===== src/rtl/jtdd_irqctl.sv =====
// jtdd_irqctl: interrupt request controller for the sound/main CPUs.
// Each channel is either edge-latched (held until acknowledged) or a
// level pass-through, with selectable polarity, a mask register, a
// sticky overrun flag and a fixed-priority pending index.
module jtdd_irqctl #(
  parameter int             W        = 3,
  parameter logic [W-1:0]   EDGE     = '1,
  parameter logic [W-1:0]   POL      = '0,
  parameter logic [W-1:0]   MASK_RST = '1,
  parameter int             PW       = (W > 1) ? $clog2(W) : 1
) (
  input  logic          clk,
  input  logic          rst,
  input  logic          cen,
  input  logic [W-1:0]  din,
  input  logic [W-1:0]  clr,
  input  logic [W-1:0]  set,
  input  logic          mask_we,
  input  logic [W-1:0]  mask_din,
  input  logic          pause,
  output logic [W-1:0]  q,
  output logic [W-1:0]  qn,
  output logic          irq_any,
  output logic [PW-1:0] pend,
  output logic [W-1:0]  lost
);

  // Sources normalised so that 1 always means "asserted".
  logic [W-1:0] s;
  // Previous sample of s, used to detect rising transitions.
  logic [W-1:0] prev;
  // One-clock edge events, only meaningful on edge-mode channels.
  logic [W-1:0] e;
  // Anything that should (re)latch an edge-mode channel this clock.
  logic [W-1:0] hit;
  // Registered latch for edge-mode channels.
  logic [W-1:0] lat_r;
  // Effective request per channel, before the mask.
  logic [W-1:0] lat;
  // Channel enable register.
  logic [W-1:0] mask;
  // Sticky overrun flags.
  logic [W-1:0] lost_r;

  assign s   = din ^ POL;
  assign e   = {W{cen & ~pause}} & s & ~prev & EDGE;
  assign hit = (e | set) & EDGE;

  // Track the qualified source; loading s during reset means a source
  // already asserted when reset lifts is not mistaken for a new edge.
  always_ff @(posedge clk) begin
    if (rst) begin
      prev <= s;
    end else if (cen) begin
      prev <= s;
    end
  end

  // Edge latches: a new edge or software set beats an acknowledge on the
  // same clock, so a request arriving during the ack is never dropped.
  always_ff @(posedge clk) begin
    if (rst) begin
      lat_r <= '0;
    end else begin
      lat_r <= ((lat_r & ~clr) | hit) & EDGE;
    end
  end

  // Overrun flags: raised when a channel is hit while still latched and
  // not being acknowledged; an acknowledge always clears the flag.
  always_ff @(posedge clk) begin
    if (rst) begin
      lost_r <= '0;
    end else begin
      lost_r <= ((lost_r & ~clr) | (hit & lat_r & ~clr)) & EDGE;
    end
  end

  // Mask register; writes ignore cen so the CPU can always reach it.
  always_ff @(posedge clk) begin
    if (rst) begin
      mask <= MASK_RST;
    end else if (mask_we) begin
      mask <= mask_din;
    end
  end

  // Edge channels use the latch, level channels follow the source live.
  always_comb begin
    lat = (lat_r & EDGE) | ((s | set) & ~EDGE);
  end

  // Masked requests; held low while in reset so level channels cannot
  // leak through before the controller is released.
  always_comb begin
    q = rst ? '0 : (lat & mask);
  end

  // Active-low copy and summary for the CPU interrupt pins.
  always_comb begin
    qn      = ~q;
    irq_any = |q;
    lost    = lost_r;
  end

  // Fixed-priority encode: scanning downwards lets the lowest set
  // channel have the final say.
  always_comb begin
    pend = '0;
    for (int i = W - 1; i >= 0; i--) begin
      if (q[i]) pend = PW'(i);
    end
  end

endmodule


===== config.mk =====
export PLATFORM = asap7
export DESIGN_NAME = jtdd_irqctl
export DESIGN_NICKNAME = d
export VERILOG_FILES = /design/src/rtl/jtdd_irqctl.sv
export SDC_FILE = /design/constraint.sdc
export NUM_CORES = 1
export LEC_CHECK = 0
export BUFFER_PORTS_ARGS = -buffer_cell BUFx3_ASAP7_75t_R
export CAP_MARGIN = 10
export CELL_PAD_IN_SITES_DETAIL_PLACEMENT = 1
export CELL_PAD_IN_SITES_GLOBAL_PLACEMENT = 2
export CORE_ASPECT_RATIO = 1.2
export CORE_MARGIN = 1
export CORE_UTILIZATION = 28
export CORNER = BC
export CTS_CLUSTER_DIAMETER = 5
export DETAILED_ROUTE_END_ITERATION = 10
export HOLD_SLACK_MARGIN = 8.0
export PLACE_DENSITY = 0.88
export SETUP_SLACK_MARGIN = 15.0
export SLEW_MARGIN = 20
export SYNTH_ARGS = -nofsm -noshare
export SYNTH_HDL_FRONTEND = slang
export SYNTH_SLANG_ARGS = --single-unit

===== constraint.sdc =====
# times in ps, capacitances in fF
create_clock -name clk -period 130 [get_ports clk]
set_input_delay 0 -clock clk [delete_from_list [all_inputs] [get_ports clk]]
set_output_delay 0 -clock clk [all_outputs]
set_load 1 [all_outputs]

==> reports/results.ini <==
[routing]
vias = 900
route.m4.wl_um = 15
drc = 0
dr.pass1.iters = 1
wl_m2_um = 79
drt-initial-drc-count = 0
post_drt_via_cell_ratio = 4.64
routed_wl_um = 236
wl_per_cell_um = 1.22
ant_nets = 0
wl_m3_um = 130

[synth]
synth_compound_area_share_pct = 27.5
seq_area_frac_synth_pct = 40.1
postSynthCellCount = 71
ys.warnings.count = 1
syn_avg_cell_area_um2 = 0.123
synth_nets = 88
synth_comb_area_leader = compound AO/OA/AOI/OAI gates
synth_cell_type_count = 16
netlist.area_leader.share_pct = 40.1
synth_area_leader_cell = DFFHQNx1
synth-adder-area-share_pct = 0
ys_seq_elements = 12
yosys.area_share.simple_pct = 23.0
synth_xor_area_share_pct = 0
yosys-top-cells-area = DFFHQNx1, OA21x2, AO21x1
syn_area_um2 = 8.73

[place]
gp_congestion = 0.484
io_buffers = 28
placed_cell_area_um2 = 12.4
dp_hpwl_um = 149
dp_slack_ps = 15.7

[global_routing]
grtUsageTotal_pct = 5.57
gr-total-overflow = 0
grt_max_degree = 14
grt_pass1_wl_um = 414
grt_pass1_vias = 1013

[min_path]
worstHoldStart = din[0]
worst_hold_path.endpoint = lost[0]
min_path_type = in2reg
whs_path_depth = 4

[clock_network]
clock_latency_ps = 30
cts_buffers = 3
clockBufferDepth = 2
htreeDepth = 1
clk_pin_slew_ps = 18
cts.sinks = 12
cts_root_buf = BUFx2
tritoncts = done

[run]
drv_cap = 0

[worst_setup_path]
worstPathRequired_ps = 130
crit_type = reg2out
timing.rr.end = lost[0]
cp-end-kind = output port
worst_setup_path_start_kind = flop
r2r_slack_ps = 23
worstPathArrival_ps = 141
r2r_cells = 4
timing.rr.start = lat[0]
cp_max_fo = 2

[die]
die_y_um = 8.12
core-area_um2 = 29.8
io_pins = 29
start_util_pct = 29.3
die_area_um2 = 57.6
row_count = 22
die_w_um = 7.10

[pwr]
p_per_area_nw_per_um2 = 22100
peakVddDrop_mv = 7.28
power_uw = 365
leakage_nw = 10.6

[finish]
final_cell_area_um2 = 16.5
diodes = 0
nets = 168
syn2layout_area_growth_pct = 89.2
drive_gt1_share_pct = 65.3

[sta]
slew_violations = 0
fin_crit_sh_pct = 108
whs_ps = 8.61
setup_viol = 5
hold_viol = 0
setup_slack_ps = -10.6
max_freq_ghz = 7.11
clock-skew-final_ps = 1.92
fin_tns_setup_ps = -32.0
worstMarginPinSlew_ps = 34.8
period_minus_slack_ps = 141
rsz0062_at_grt = yes
slew_headroom_pct = 89.1

[outcome]
violations = negative setup slack
status = finished with violations

state kept, by name, indices dropped and copies added (netlist names):
name / cells
lost: 3
mask: 3
lat: 3
prev: 3
how the worst max path moves through the flow:
stage	start	slack [ps]	end	depth (start not counted)
after floorplan	lat[0]	29	pend[1]	3
after global placement	lat[1]	17	pend[1]	4
after detailed placement	lat[1]	16	pend[1]	4
after CTS	lat[0]	-11	pend[1]	4
after global routing	lat[0]	-16	pend[1]	4
final	lat[0]	-11	pend[1]	4
per-stage QoR:
step,instances,utilization (%)
3_5_place_dp,143,41.7
5_1_grt,194,55.4
4_1_cts,193,54.9
3_3_place_gp,143,41.7
2_1_floorplan,71,-
6_report,194,55.4
cells in the final DEF, fill, tap and decap left out:
| cell type | n |
|---|---|
| INVx4 | 1 |
| OR2x6 | 2 |
| BUFx2 | 44 |
| AO21x1 | 7 |
| INVx1 | 14 |
| AND2x2 | 1 |
| BUFx6f | 2 |
| BUFx3 | 33 |
| AND4x1 | 3 |
| AND2x4 | 1 |
| NOR2x1 | 3 |
| DFFHQNx1 | 12 |
| OR2x2 | 3 |
| OR3x2 | 1 |
| BUFx4f | 1 |
| AOI211x1 | 3 |
| OAI21x1 | 3 |
| OA21x2 | 9 |
| NAND2x1 | 7 |
layout make-up:
type / instances / area, µm²
repair buffers: 76 / 6.17
flip-flops and latches: 12 / 3.50
inverters: 15 / 0.700
multi-input cells: 43 / 4.53
fillers: 258 / 13.3
clock buffers: 4 / 0.335
well taps: 44 / 1.28
cell families (layout without fill, tap and decap cells):
family	after synthesis	in the layout
compound gates	22	22
buf+inv	16	95
flops	12	12
simple gates	21	21
synthesized netlist by cell type (all sizes together):
cell,n
INV,15
DFFHQN,12
OA21,9
AO21,7
NAND2,7
OR2,5
AND4,3
AOI211,3
NOR2,3
OAI21,3
AND2,2
BUF,1
OR3,1
metal layers:
| metal | share of wire, % | vias up | track usage, % |
|---|---|---|---|
| M1 | - | 386 | - |
| M2 | 33 | 464 | 9.23 |
| M3 | 55 | 36 | 13.1 |
| M4 | 6.4 | 14 | 2.19 |
| M5 | 4.2 | 0 | 2.10 |
| M6 | 0 | 0 | 0 |
| M7 | 0 | - | 0 |
power by group:
group | leakage [nW] | switching (mW) | internal [mW]
Combinational | 8.55 | 0.0409 | 0.0725
Sequential | 1.83 | 0.00605 | 0.147
Clock | 0.217 | 0.0490 | 0.0495
Total | 10.6 | 0.0960 | 0.269
timing repair:
action,in CTS,in global routing
setup buffers,5,1
pin swaps,4,2
endpoints found under the hold margin,12,0
hold buffers,41,0
endpoints found under the setup margin,9,9
gates resized for setup,3,1
worst max-delay path, cell delays in order (launching register included):
cell and delay [ps]:
DFFHQNx1 43, OR2x6 21, AO21x1 19, AND2x4 16, BUFx6f 11
Power figures use the tool's default switching activity.
